==> src/rtl/ppu_pkg.sv <==
// Shared definitions for the operand-select pipeline slice.
// Occupancy codes keep bit1 = skid full and bit0 = main full.
package ppu_pkg;

  localparam int DATA_W_DEFAULT = 32;

  localparam logic [1:0] OCC_EMPTY = 2'b00;
  localparam logic [1:0] OCC_ONE   = 2'b01;
  localparam logic [1:0] OCC_TWO   = 2'b11;

  function automatic int clog2_min1(input int n);
    return (n < 2) ? 1 : $clog2(n);
  endfunction

endpackage

==> src/rtl/mux_nx1_pipe_skid.sv <==
// Generic 2-entry valid/ready skid buffer.
// Main register drives the output; skid absorbs one beat under stall.
module skid_buffer_2e
  import ppu_pkg::*;
#(
  parameter int WIDTH = DATA_W_DEFAULT
) (
  input  logic             clk,
  input  logic             reset,
  input  logic             flush,
  input  logic [WIDTH-1:0] in_data,
  input  logic             in_valid,
  output logic             in_ready,
  output logic [WIDTH-1:0] out_data,
  output logic             out_valid,
  input  logic             out_ready
);

  logic [1:0]       occ;
  logic [1:0]       occ_nx;
  logic [WIDTH-1:0] main_q;
  logic [WIDTH-1:0] skid_q;
  logic             accept;
  logic             emit;

  // Both flags come straight from occupancy flops.
  assign in_ready  = ~occ[1];
  assign out_valid = occ[0];
  assign out_data  = main_q;

  assign accept = in_valid & in_ready;
  assign emit   = out_valid & out_ready;

  always_comb begin
    occ_nx = occ;
    unique case (occ)
      OCC_EMPTY: begin
        if (accept) occ_nx = OCC_ONE;
      end
      OCC_ONE: begin
        if (accept && !emit)
          occ_nx = OCC_TWO;
        else if (!accept && emit)
          occ_nx = OCC_EMPTY;
      end
      OCC_TWO: begin
        if (emit) occ_nx = OCC_ONE;
      end
      default: occ_nx = OCC_EMPTY;
    endcase
  end

  always_ff @(posedge clk) begin
    if (reset) begin
      occ    <= OCC_EMPTY;
      main_q <= '0;
      skid_q <= '0;
    end else if (flush) begin
      occ <= OCC_EMPTY;
    end else begin
      occ <= occ_nx;
      if (occ == OCC_TWO) begin
        if (emit) main_q <= skid_q;
      end else if (accept) begin
        if (occ == OCC_ONE && !emit)
          skid_q <= in_data;
        else
          main_q <= in_data;
      end
    end
  end

endmodule

==> src/rtl/mux_nx1_pipe.sv <==
// N-input operand select feeding a 2-entry skid buffer.
// Out-of-range selects yield zero data tagged with selerr.
module mux_nx1_pipe
  import ppu_pkg::*;
#(
  parameter int WIDTH  = DATA_W_DEFAULT,
  parameter int NUM_IN = 4,
  parameter int SEL_W  = clog2_min1(NUM_IN)
) (
  input  logic                    clk,
  input  logic                    reset,
  input  logic                    flush,
  input  logic [NUM_IN*WIDTH-1:0] in_data,
  input  logic [SEL_W-1:0]        sel,
  input  logic                    in_valid,
  output logic                    in_ready,
  output logic [WIDTH-1:0]        out_data,
  output logic                    out_valid,
  input  logic                    out_ready,
  output logic                    out_selerr
);

  localparam int LANES = 1 << SEL_W;
  localparam logic [SEL_W:0] NUM_IN_C = (SEL_W + 1)'(NUM_IN);

  logic [LANES*WIDTH-1:0] padded;
  logic [WIDTH-1:0]       sel_data;
  logic                   sel_err;
  logic [WIDTH:0]         beat;

  // Pad to a power of two so every sel code indexes a real slice.
  always_comb begin
    padded = '0;
    padded[NUM_IN*WIDTH-1:0] = in_data;
  end

  assign sel_data = padded[int'(sel)*WIDTH +: WIDTH];
  assign sel_err  = ({1'b0, sel} >= NUM_IN_C);
  assign beat     = sel_err ? {1'b1, {WIDTH{1'b0}}}
                            : {1'b0, sel_data};

  skid_buffer_2e #(
    .WIDTH(WIDTH + 1)
  ) u_skid (
    .clk      (clk),
    .reset    (reset),
    .flush    (flush),
    .in_data  (beat),
    .in_valid (in_valid),
    .in_ready (in_ready),
    .out_data ({out_selerr, out_data}),
    .out_valid(out_valid),
    .out_ready(out_ready)
  );

endmodule

==> config.mk <==
export PLATFORM = ihp-sg13g2
export DESIGN_NAME = mux_nx1_pipe
export DESIGN_NICKNAME = d
export VERILOG_FILES = /design/src/rtl/ppu_pkg.sv /design/src/rtl/mux_nx1_pipe_skid.sv /design/src/rtl/mux_nx1_pipe.sv
export SDC_FILE = /design/constraint.sdc
export NUM_CORES = 1
export LEC_CHECK = 0
export BUFFER_PORTS_ARGS = -buffer_cell sg13g2_buf_2
export CORE_MARGIN = 20
export CORE_UTILIZATION = 47
export CTS_CLUSTER_SIZE = 5
export DETAILED_ROUTE_END_ITERATION = 10
export GPL_ROUTABILITY_DRIVEN = 1
export PLACE_DENSITY = 0.77
export SYNTH_ARGS = -nofsm -noshare
export SYNTH_HDL_FRONTEND = slang
export SYNTH_SLANG_ARGS = --single-unit
==> constraint.sdc <==
create_clock -name clk -period 2.2 [get_ports clk]
set_input_delay 0.11 -clock clk [delete_from_list [all_inputs] [get_ports clk]]
set_output_delay 0.11 -clock clk [all_outputs]
set_load 0.005 [all_outputs]
[Word level (Yosys, flattened, before mapping)]
Cells that the tools add are included.
Word-level totals
  flip-flop bits (word level): 67
  output and inout bits: 35
  word-level logic and storage cells: 35
Cells by class
  equality and inequality tests: 6
  shift-type cells: 1
  multiplexer cells: 9
  bitwise operators: 5
  reductions and logical operators: 11
Operator list (number)
  33-bit 2-to-1 mux: 4
  128-bit by 8-bit indexed part select with 32-bit output: 1
  2-bit 2-to-1 mux: 4
  4-bit AND reduction: 2
  2-bit by 1-bit inequality test with 1-bit output (second input constant): 3
  2-bit one-hot mux with 3 select lines: 1
  1-bit logical AND: 3
  3-bit by 1-bit inequality test with 1-bit output (second input constant): 1
  1-bit inverter: 3
  3-bit AND reduction: 1
  1-bit AND: 2
  2-bit by 1-bit equality test with 1-bit output (second input constant): 1
  2-bit equality test (second input constant): 1
  1-bit logical NOT: 2
  2-bit logical NOT: 1
  2-bit nonzero test: 1
  2-bit OR reduction: 1

[Logic depth before layout (Yosys ltp)]
Gate-level depths: netlist of run 1.
  depth in word-level cells: 7
  depth in mapped cells: 7
  depth with buffers taken out: 4

[Hierarchy]
From an unflattened synthesis of run 1, not the netlist that was laid out.
Unflattened totals
  cells, all modules: 381
  area total of the unflattened synthesis: 7564.2 um^2
Modules (own cells, without submodules)
  skid_buffer_2e: instances 1, cells an instance 340, area an instance 6103.6 um^2, sequential area each 3331.2 um^2
  mux_nx1_pipe: instances 1, cells an instance 41, area an instance 1460.6 um^2, sequential area each 0.0 um^2

[Worst setup path after synthesis of run 1]
No wires, ideal clock.
  kind: reg-to-reg
  start point: register u_skid.occ[0]
  end point: register u_skid.skid_q[0]
  setup time: 0.127 ns
  arrival: 0.871 ns
  setup slack: 1.202 ns
  stages on the path, launching flop included: 7
  buffers on the path: 2
  period minus slack after synthesis: 0.998 ns
  cells stage by stage: dfrbpq_1 -> buf_8 -> nand2b_2 -> nor4_2 -> buf_8 -> nand2_2 -> o21ai_1
On the way
  cells in the longest elaborated chain, start to end: 4
  elaborated cells on any way between the ends: 7
  those cells by class: 2 x eq/ne; 2 x bitwise; 3 x reduce/logical
Ends and longest elaborated chain
  start, declared: line mux_nx1_pipe_skid.sv:19  | logic [1:0] occ;
  start signal, assigned: line mux_nx1_pipe_skid.sv:61  | occ <= occ_nx;
  1-bit AND: line mux_nx1_pipe_skid.sv:32  | assign emit = out_valid & out_ready;
  1-bit logical NOT: line mux_nx1_pipe_skid.sv:65  | if (occ == OCC_ONE && !emit)
  1-bit logical AND: line mux_nx1_pipe_skid.sv:65
  4-bit AND reduction (no source line) *
  end signal, assigned: line mux_nx1_pipe_skid.sv:66  | skid_q <= in_data;
  end, declared: line mux_nx1_pipe_skid.sv:22  | logic [WIDTH-1:0] skid_q;
Every way passes the cells marked *; elsewhere a longest branch is shown, timed or not.
A chain may end at the register's enable or synchronous reset.

[Worst setup path after layout of run 1]
  start point: register u_skid.occ[0]
  end point: register u_skid.main_q[26] (netlist: u_skid.out_data[26])
On the way
  cells in the longest elaborated chain, start to end: 5
  elaborated cells on any way between the ends: 10
  those cells by class: 4 x eq/ne; 1 x mux; 1 x bitwise; 4 x reduce/logical
Ends and longest elaborated chain
  1-bit AND: line mux_nx1_pipe_skid.sv:32
  1-bit logical NOT: line mux_nx1_pipe_skid.sv:65
  1-bit logical AND: line mux_nx1_pipe_skid.sv:65
  2-bit by 1-bit inequality test with 1-bit output (no source line)
  4-bit AND reduction (no source line)
  end signal, assigned: line mux_nx1_pipe_skid.sv:63  | if (emit) main_q <= skid_q;
  end signal, assigned: line mux_nx1_pipe_skid.sv:68  | main_q <= in_data;
  end, declared: line mux_nx1_pipe_skid.sv:21  | logic [WIDTH-1:0] main_q;
Several ways; a longest one is shown, not always the timed one.

==> results of run 1 <==
[layout make-up]
| type | count | area share [%] |
|---|---|---|
| Multi-Input combinational cell | 238 | 34.4 |
| Sequential cell | 66 | 33.9 |
| Timing Repair Buffer | 216 | 19.9 |
| Tie cell | 67 | 5.09 |
| Clock buffer | 17 | 4.10 |
| Inverter | 33 | 1.88 |
| Clock inverter | 14 | 0.798 |
[path summary, 6_finish.rpt]
check | depth (start not counted) | start | slack (ns) | end
worst min register to register | 2 | u_skid.skid_q[18] | 0.30 | u_skid.skid_q[18]
worst min-delay path | 3 | out_ready | 0.03 | u_skid.occ[1]
worst max-delay path | 6 | u_skid.occ[0] | 0.84 | u_skid.out_data[26]
worst max register to register | 6 | u_skid.occ[0] | 0.84 | u_skid.out_data[26]
[metal layers]
layer | up-vias | routed length [um] | GRT usage [%]
Metal5 | - | 0 | 0
Metal4 | 0 | 203 | 0
Metal3 | 61 | 8000 | 14.3
Metal2 | 1596 | 9690 | 23.9
Metal1 | 1904 | - | -
[registers in the layout (all words and copies together), names as in the netlist]
signal,cells
u_skid.skid_q,32
u_skid.out_data,32
u_skid.occ,2
[stage by stage]
stage / instances / hold WS, ns
after global routing: 651 / 0.0103
after floorplan: 442 / 0.169
after detailed placement: 618 / 0.290
after CTS: 650 / 0.000101
final: 651 / 0.0327
after global placement: 618 / 0.283
[report_power, final]
part           total (mW)  switching, mW  internal (mW)
Combinational       0.351          0.155          0.195
Sequential           1.70         0.0160           1.68
Clock               0.930          0.363          0.567
[synth_stat cells (all sizes together)]
master	number
mux4	32
tielo	1
nor2	1
or4	1
inv	33
a21oi	32
nand2b	34
o21ai	32
nand2	66
nor2b	2
a22oi	1
nor3	2
and2	1
buf	38
dfrbpq	66
a221oi	32
nor4	2
tiehi	1
[cells by family after synthesis]
logic type	count (synthesis)	share of synthesized area, %
compound gates	97	14.7
buf+inv	71	8.86
flops	66	45.1
mux	32	17.0
other cells	2	0.203
simple gates	109	14.1
[worst max-delay path, stage by stage, from the launching register on]
cell and delay [ns]:
sg13g2_dfrbpq_1 0.25, sg13g2_nor2b_1 0.14, sg13g2_or4_1 0.19, sg13g2_buf_1 0.20, sg13g2_buf_1 0.20, sg13g2_a21oi_1 0.07
sg13g2_a221oi_1 0.16
[what timing repair did]
item,CTS,global route
hold buffers,1,1
setup buffers,0,0
hold endpoints to repair,2,1
==> impl_results.rst, run 1 <==
.. list-table::
   :header-rows: 1

   * - Metric
     - Value
   * - Sequential element share of the synthesized area
     - roughly 45%
   * - Violations in the final reports
     - max-fanout violations
   * - Final weighted congestion of routability-driven global placement
     - 0.600
   * - Static power due to leakage
     - 361 nW
   * - Detailed Place HPWL
     - roughly 15,000 um
   * - Per-cell routed wire length
     - 27.5 um
   * - Ant diodes
     - 0
   * - Fill count
     - about 730
   * - CP max FO
     - 8
   * - Relative slew slack
     - approximately 84%
   * - Multi-input logic area
     - ~0.0033 mm2
   * - Setup slack of the critical path after layout
     - 0.841 ns
   * - Worst vdd rail ir drop
     - 7.60 mV
   * - Finish-stage setup viols
     - 0
   * - Starting density of the core
     - 49.8%
   * - H-tree level count
     - 4
   * - Max Buffers Root-to-Sink
     - 2
   * - Clk_skew
     - 0.00327 ns
   * - Crit path DAT
     - 1.55 ns
   * - # IOs
     - 170
   * - Number of hold violations in the final report
     - 0
   * - NumNets Final
     - 774
   * - Area share of the largest cell type after synthesis
     - 45.1%
   * - Growth of design area from synthesis to finish
     - 33.3%
   * - Antenna Violating Nets Remaining
     - 0
   * - Post-synth top area cell
     - sg13g2_dfrbpq_1
   * - GRT Util Overall
     - 9.27%
   * - Unrepaired setup endpoints after global routing
     - false
   * - Crit path launch type
     - flip-flop
   * - Area of all placed cells without fillers
     - 0.00955 mm2
   * - Power, Total
     - 2.98 mW
   * - Fin crit share
     - 61.8%
   * - Summed negative setup slack over all endpoints
     - 0 ns
   * - Outcome
     - complete, but fails checks
   * - Total of flip-flops plus latches after synthesis
     - 66
   * - Total vias in the final route
     - approximately 3,600
   * - Insertion delay to the later sink of the worst-skew pair
     - 0.34 ns
   * - First-pass GRT wire length
     - 27,000 um
   * - Register area
     - roughly 0.0032 mm2
   * - Cell types with the largest area share after synthesis
     - sg13g2_dfrbpq_1 45%, sg13g2_mux4_1 17%, sg13g2_a221oi_1 6.5%, sg13g2_nand2_2 4.6%, sg13g2_nand2b_1 4.2%
   * - Final Util
     - 66.3%
   * - CTS Buf Count
     - 17
   * - Hold crit path type
     - in2reg
   * - Floorplan die area
     - 0.0267 mm2
   * - Number of max-fanout violations in the final report
     - 1
   * - Clock tree sinks
     - 66
   * - Root buffer selected by CTS
     - sg13g2_buf_4
   * - Buffers added on ports
     - about 170
   * - Number of placement rows
     - 31
   * - Max Transition Viols Final
     - 0
   * - Upper clock frequency limit
     - 736 MHz
   * - Syn Std Cell Area
     - 0.00717 mm2
   * - Reported max-cap violation count
     - 0
   * - Die outline width
     - 163 um
   * - Top library cells by usage in the layout, fill and taps aside
     - 169 x sg13g2_buf_2, 66 x sg13g2_dfrbpq_1, 66 x sg13g2_tiehi
   * - Gates resized, CTS repair
     - 0
   * - Initial antenna violation count
     - 0
   * - Drt total wl
     - 17,900 um
   * - 1st-pass router iterations
     - 4
   * - Floorplan die height
     - 163 um
   * - Average cell area after synthesis
     - about 19 um2
   * - Residual DRC count
     - 0
   * - Cell area after placement
     - 0.00905 mm2
   * - Count of unique library cells instantiated by Yosys
     - 25
   * - 1st-iter DRT viols
     - 240
   * - Clock tree from TritonCTS
     - built
   * - Start-to-end type of the worst setup path
     - reg2reg
   * - Critical path endpoint category
     - flip-flop
   * - Synthesis Warnings
     - 1
   * - Post-detailed-route via-to-cell ratio
     - 5.47
   * - Gate count of the mapped netlist
     - 377
   * - Maximum number of pins on one net before global-route repair
     - 17
   * - Required time of the worst setup path
     - between 2 and 2.5 ns
   * - Final period demand of the worst path
     - 1.36 ns
   * - Fraction of layout cells with a size suffix above 1
     - roughly a third
   * - Power per Cell Area
     - 312 mW/mm2
   * - Most common cell after layout, fill and taps aside
     - sg13g2_buf_2
   * - Tapcell Cnt
     - 0
   * - Worst setup slack after placement
     - 0.828 ns
   * - Standard cell core area
     - around 0.014 mm2
   * - Clock slew at the register clock pins of the worst setup and hold paths
     - 0.03 ns
   * - Slew at the pin closest to its max-slew limit
     - 0.410 ns
   * - Remaining global-route overflow
     - 0
   * - Vias in the first global route
     - 3,841
Note: power is estimated with default switching activity, not from simulation.
==> inputs of run 2 (changes only) <==
Settings changed: CORE_UTILIZATION 47 to 46, PLACE_DENSITY 0.77 to 0.78.
Clock period 2.2 ns to 1.2 ns, I/O delays scaled along.
==> run 2 against run 1 <==
Effect of this change: the flow still finishes with violations (max-fanout violations); maximum frequency is 20% higher; sequential share of layout area is 0.78 points lower; clock skew rose by 0.0013 ns; critical endpoint is now u_skid.out_data[6]; utilization shrank 1.2 points; highest routed layer is now Metal5.
==> impl_results.rst, run 2 (same netlist as run 1, synthesis figures left out) <==
.. list-table::
   :header-rows: 1

   * - Metric
     - Value
   * - Die outline width
     - 165 um
   * - Sum of Metal4 wire segment lengths after detailed routing
     - 242 um
   * - NumNets Final
     - 791
   * - Drt total wl
     - 18,100 um
   * - Fin crit share
     - ~95%
   * - Clock tree from TritonCTS
     - built
   * - Most common cell after layout, fill and taps aside
     - sg13g2_buf_2
   * - Worst Hold Slack
     - 0.0126 ns
   * - Required time of the worst setup path
     - roughly 1.4 ns
   * - Critical path endpoint category
     - flip-flop
   * - Max Buffers Root-to-Sink
     - 2
   * - Relative slew slack
     - about nine tenths
   * - Clock slew at the register clock pins of the worst setup and hold paths
     - 0.03 ns
   * - Cell-internal power
     - ~4.5 mW
   * - Crit path launch type
     - flip-flop
   * - Switching share of total power
     - 17.7%
   * - CTS Buf Count
     - 17
   * - Hold crit path type
     - in2reg
   * - Final period demand of the worst path
     - 1.14 ns
   * - Crit path DAT
     - 1.32 ns
   * - Post-detailed-route via-to-cell ratio
     - 5.51
   * - Slew at the pin closest to its max-slew limit
     - 0.267 ns
   * - Switching power of the nets
     - 0.966 mW
   * - Root buffer selected by CTS
     - sg13g2_buf_4
   * - First-pass GRT wire length
     - 26,900 um
   * - Area of all placed cells without fillers
     - 0.00979 mm2
   * - H-tree level count
     - 4
   * - Ant diodes
     - 0
   * - Cell area after placement
     - 0.00920 mm2
   * - Growth of design area from synthesis to finish
     - 36.6%
   * - Number of placement rows
     - 32
   * - Number of hold violations in the final report
     - 0
   * - Top library cells by usage in the layout, fill and taps aside
     - 177 x sg13g2_buf_2, 66 x sg13g2_tiehi, 64 x sg13g2_dfrbpq_1
   * - Logic gate share of total power
     - between 10% and 20%
   * - Worst vdd rail ir drop
     - 8.62 mV
   * - Maximum number of pins on one net before global-route repair
     - 17
   * - Metal3 wire length
     - 7470 um
   * - Reported max-cap violation count
     - 0
   * - Initial antenna violation count
     - 0
   * - Clk_skew
     - roughly 0.0046 ns
   * - Clock power frac
     - 30.8%
   * - Final weighted congestion of routability-driven global placement
     - ~0.59
   * - Fill count
     - between 700 and 800
   * - Remaining global-route overflow
     - 0
   * - CP max FO
     - 7
   * - Total vias in the final route
     - 3,682
   * - Antenna Violating Nets Remaining
     - 0
   * - # IOs
     - 170
   * - Portion of total power attributed to sequential cells
     - 56.9%
   * - Power, Total
     - 5.46 mW
   * - Clock tree sinks
     - 66
   * - Worst reg-to-reg path cell count
     - 6
   * - GRT Util Overall
     - 9.00%
   * - Standard cell core area
     - roughly 0.015 mm2
   * - Start-to-end type of the worst setup path
     - reg2reg
   * - Violations in the final reports
     - max-fanout violations
   * - Fraction of layout cells with a size suffix above 1
     - 35.5%
   * - Upper clock frequency limit
     - between 800 and 900 MHz
   * - Startpoint of the worst register-to-register path
     - u_skid.occ[0]
   * - Power per Cell Area
     - 558 mW/mm2
   * - Per-cell routed wire length
     - 27.1 um
   * - Number of max-fanout violations in the final report
     - 1
   * - Floorplan die height
     - 165 um
   * - Endpoint of the worst-slack reg-to-reg timing path
     - u_skid.out_data[6]
   * - Starting density of the core
     - 47.7%
   * - Insertion delay to the later sink of the worst-skew pair
     - 0.33 ns
   * - Detailed Place HPWL
     - around 15,000 um
   * - Tapcell Cnt
     - 0
   * - Timing endpoint of the critical path
     - u_skid.out_data[6]
   * - Critical path startpoint
     - u_skid.occ[0]
   * - Metal2 wire length
     - about 10,000 um
   * - Max Transition Viols Final
     - 0
   * - Outcome
     - complete, but fails checks
   * - Unrepaired setup endpoints after global routing
     - false
   * - Finish-stage setup viols
     - 0
   * - Floorplan die area
     - 0.0272 mm2
   * - Residual DRC count
     - 0
   * - 1st-pass router iterations
     - 4
   * - 1st-iter DRT viols
     - 190
   * - Static power due to leakage
     - 390 nW
   * - Buffers added on ports
     - 168
   * - FF-to-FF setup slack
     - between 0.06 and 0.07 ns
   * - Vias in the first global route
     - 3,923
-- run 2: layout make-up --
type | instances | area [um2] | share of cell area [%]
clock inverter | 14 | 76.2 | 0.778
inverter | 33 | 180 | 1.84
sequential | 66 | 3240 | 33.1
clock buffer | 17 | 392 | 4.00
tie | 67 | 486 | 4.97
timing repair buffer | 233 | 2130 | 21.8
multi-input combinational | 238 | 3280 | 33.5
-- run 2: critical path, cell delays in order (launching register included) --
cell	delay, ns
sg13g2_dfrbpq_2	0.21
sg13g2_nor2b_1	0.12
sg13g2_or4_1	0.18
sg13g2_buf_4	0.15
sg13g2_buf_1	0.13
sg13g2_a21oi_1	0.05
sg13g2_a221oi_1	0.16
-- run 2: repair_timing --
item,in CTS,in global routing
setup buffers,1,2
hold endpoints to repair,4,0
hold buffers,4,0
gates resized for setup,0,6
setup endpoints to repair,1,5
pin swaps,1,3
-- run 2: worst min path at each step --
stage / from / end / slack [ns] / cells past startpoint
2_1_floorplan: flush / u_skid.occ[0] / 0.12 / 1
3_3_place_gp: flush / u_skid.occ[0] / 0.23 / 2
3_5_place_dp: flush / u_skid.occ[1] / 0.24 / 2
4_1_cts: out_ready / u_skid.occ[0] / 0.001 / 4
5_1_grt: out_ready / u_skid.occ[0] / 0.007 / 4
6_report: out_ready / u_skid.occ[0] / 0.01 / 4
-- run 2: routing by layer --
layer	part of all wire, %	vias to the layer above	global-route usage [%]
Metal1	-	1938	-
Metal2	57	1683	24.1
Metal3	41	59	13.1
Metal4	1.3	2	0
Metal5	0.27	-	0
-- run 2: power groups by stage --
stage	clock network, mW	registers [mW]	logic (mW)
3_5_place_dp	0	3.14	0.650
6_report	1.68	3.11	0.669
5_1_grt	1.81	3.11	0.727
2_1_floorplan	0	3.13	0.373
3_3_place_gp	0	3.14	0.628
4_1_cts	1.71	3.11	0.661
-- run 2: stage by stage --
step                      worst slack (ns)  util [%]  TNS, ns  cells
final                               0.0645      65.1        0    668
after global routing               0.00148      65.1        0    668
after CTS                          0.00759      64.8        0    666
after detailed placement           -0.0302      61.2  -0.0302    630
after global placement               0.104      61.2        0    630
after floorplan                      0.202         -        0    442
==> inputs of run 3 (changes only) <==
Settings changed: CTS_BUF_LIST from default to sg13g2_buf_16.
==> run 3 against run 2 <==
Effect of this change: the run still ends with max-fanout violations unresolved; clock skew is essentially flat; non-clock buffer count is 4 lower; highest routed layer is now Metal4; combinational power down 1%; die area unchanged; sequential cell count did not move; largest cell class unchanged; register-to-register slack hardly changed; critical path depth decreased by 1; total power is 22% higher.
==> impl_results.rst, run 3 (same netlist as run 1, synthesis figures left out) <==
.. list-table::
   :header-rows: 1

   * - Metric
     - Value
   * - Outcome
     - complete, but fails checks
   * - Violations in the final reports
     - max-fanout violations
   * - Portion of total power attributed to sequential cells
     - around 47%
   * - Sum of Metal4 wire segment lengths after detailed routing
     - 385 um
   * - Final Util
     - 67.1%
   * - Max Buffers Root-to-Sink
     - 2
   * - Clock slew at the register clock pins of the worst setup and hold paths
     - 0.02 ns
   * - Worst vdd rail ir drop
     - 16.1 mV
   * - Static power due to leakage
     - between 300 and 400 nW
   * - Buffers added on ports
     - 168
   * - Sequence of cells on the critical path
     - nor2b_1, or4_1, buf_4, buf_2, a221oi_1
   * - Slew at the pin closest to its max-slew limit
     - about 0.3 ns
   * - Drt total wl
     - 18,400 um
   * - Number of max-fanout violations in the final report
     - 1
   * - Clk_skew
     - 0.00499 ns
   * - H-tree level count
     - 4
   * - 1st-pass router iterations
     - 4
   * - Floorplan die area
     - 0.0272 mm2
   * - Metal3 wire length
     - approximately 7600 um
   * - Switching share of total power
     - about 17%
   * - Final weighted congestion of routability-driven global placement
     - 0.590
   * - Fin crit share
     - a little over nine tenths
   * - Relative slew slack
     - 88.3%
   * - GRT Util Overall
     - 9.19%
   * - Initial antenna violation count
     - 0
   * - Slowest Stage Delay on Critical Path
     - 0.26 ns
   * - Residual DRC count
     - 0
   * - Start-to-end type of the worst setup path
     - reg2reg
   * - Root buffer selected by CTS
     - sg13g2_buf_16
   * - Total vias in the final route
     - 3,667
   * - Worst setup slack after placement
     - -0.0302 ns
   * - First-pass GRT wire length
     - 27,300 um
   * - Detailed Place HPWL
     - 15,100 um
   * - Ant diodes
     - 0
   * - Starting density of the core
     - 47.7%
   * - Logic gate share of total power
     - 9.9%
   * - Fraction of layout cells with a size suffix above 1
     - a little over a third
   * - Final period demand of the worst path
     - 1.15 ns
   * - Crit path DAT
     - 1.20 ns
   * - Maximum number of pins on one net before global-route repair
     - 17
   * - Growth of design area from synthesis to finish
     - 40.9%
   * - Worst Hold Slack
     - 0.0343 ns
   * - Number of hold violations in the final report
     - 0
   * - Clock tree from TritonCTS
     - built
   * - Per-cell routed wire length
     - 27.6 um
   * - Metal2 wire length
     - 10,400 um
   * - Cell-internal power
     - ~5.5 mW
   * - CTS Buf Count
     - 17
   * - Critical path endpoint category
     - flip-flop
   * - CP max FO
     - 8
   * - Switching power of the nets
     - about 1.1 mW
   * - 1st-iter DRT viols
     - 192
   * - Top library cells by usage in the layout, fill and taps aside
     - 179 x sg13g2_buf_2, 66 x sg13g2_tiehi, 64 x sg13g2_dfrbpq_1
   * - Unrepaired setup endpoints after global routing
     - true
   * - Floorplan die height
     - 165 um
   * - Most common cell after layout, fill and taps aside
     - sg13g2_buf_2
   * - Upper clock frequency limit
     - 871 MHz
   * - Reported max-cap violation count
     - 0
   * - Family with the most delay on the worst path
     - simple AND/OR/NAND/NOR gates
   * - Fill count
     - 713
   * - Max Transition Viols Final
     - 0
   * - Highest metal layer with signal wires
     - Metal4
   * - Finish-stage setup viols
     - 0
   * - Cell Count Post-Placement
     - 630
   * - Library cell contributing the largest single delay on the critical path
     - sg13g2_or4_1
   * - Multi-input logic area
     - 0.00328 mm2
   * - Clock tree sinks
     - 66
   * - Remaining global-route overflow
     - 0
   * - NumNets Final
     - 787
   * - Tapcell Cnt
     - 0
   * - Register area
     - roughly 0.0032 mm2
   * - Buffers plus inverters on the worst setup path
     - 2
   * - Cell area after placement
     - 0.00920 mm2
   * - Area of all placed cells without fillers
     - 0.0101 mm2
   * - Number of placement rows
     - 32
   * - Post-layout instance count excluding filler cells
     - 664
   * - Standard cell core area
     - 0.0150 mm2
   * - Power per Cell Area
     - 660 mW/mm2
   * - Hold crit path type
     - in2reg
   * - # IOs
     - 170
   * - Setup slack of the critical path after layout
     - 0.0521 ns
   * - Insertion delay to the later sink of the worst-skew pair
     - 0.21 ns
   * - Clock power frac
     - 43.3%
   * - Required time of the worst setup path
     - around 1.3 ns
   * - Antenna Violating Nets Remaining
     - 0
   * - Die outline width
     - 165 um
   * - Vias in the first global route
     - 3,895
   * - Crit path launch type
     - flip-flop
   * - Post-detailed-route via-to-cell ratio
     - 5.52
run 3: layout make-up:
class                           count  area share (%)
Multi-Input combinational cell    238            32.5
Sequential cell                    66            32.1
Timing Repair Buffer              229            20.4
Clock buffer                       17            7.64
Tie cell                           67            4.82
Inverter                           33            1.78
Clock inverter                     14           0.755
run 3: path summary, 6_finish.rpt:
kind	start	slack, ns	cells past startpoint	endpoint
worst max-delay path	u_skid.occ[0]	0.05	5	u_skid.out_data[12]
worst min-delay path	flush	0.03	2	u_skid.occ[0]
worst max register to register	u_skid.occ[0]	0.05	5	u_skid.out_data[12]
worst min register to register	u_skid.out_data[4]	0.30	2	u_skid.out_data[4]
run 3: power groups by stage:
stage	sequential [mW]	combinational (mW)	clock, mW
2_1_floorplan	3.13	0.373	0
5_1_grt	3.12	0.721	3.01
3_3_place_gp	3.14	0.628	0
3_5_place_dp	3.14	0.650	0
4_1_cts	3.12	0.656	2.90
6_report	3.12	0.662	2.88
run 3: repair_timing:
| action | 4_1_cts | 5_1_grt |
|---|---|---|
| resized for setup | 0 | 6 |
| hold buffers | 0 | 1 |
| setup buffers | 2 | 0 |
| endpoints found under the setup margin | 1 | 14 |
| hold endpoints to repair | 0 | 1 |
| pin swaps | 1 | 2 |
run 3: layer usage:
| metal | global-route usage, % | vias to the layer above |
|---|---|---|
| Metal4 | 0 | 0 |
| Metal3 | 13.4 | 66 |
| Metal2 | 24.7 | 1670 |
| Metal1 | - | 1931 |
| Metal5 | 0 | - |
run 3: stage by stage:
stage          total power, mW  TNS, ns
2_1_floorplan             3.51        0
3_3_place_gp              3.76        0
3_5_place_dp              3.79  -0.0302
4_1_cts                   6.67        0
5_1_grt                   6.85  -0.0226
6_report                  6.66        0
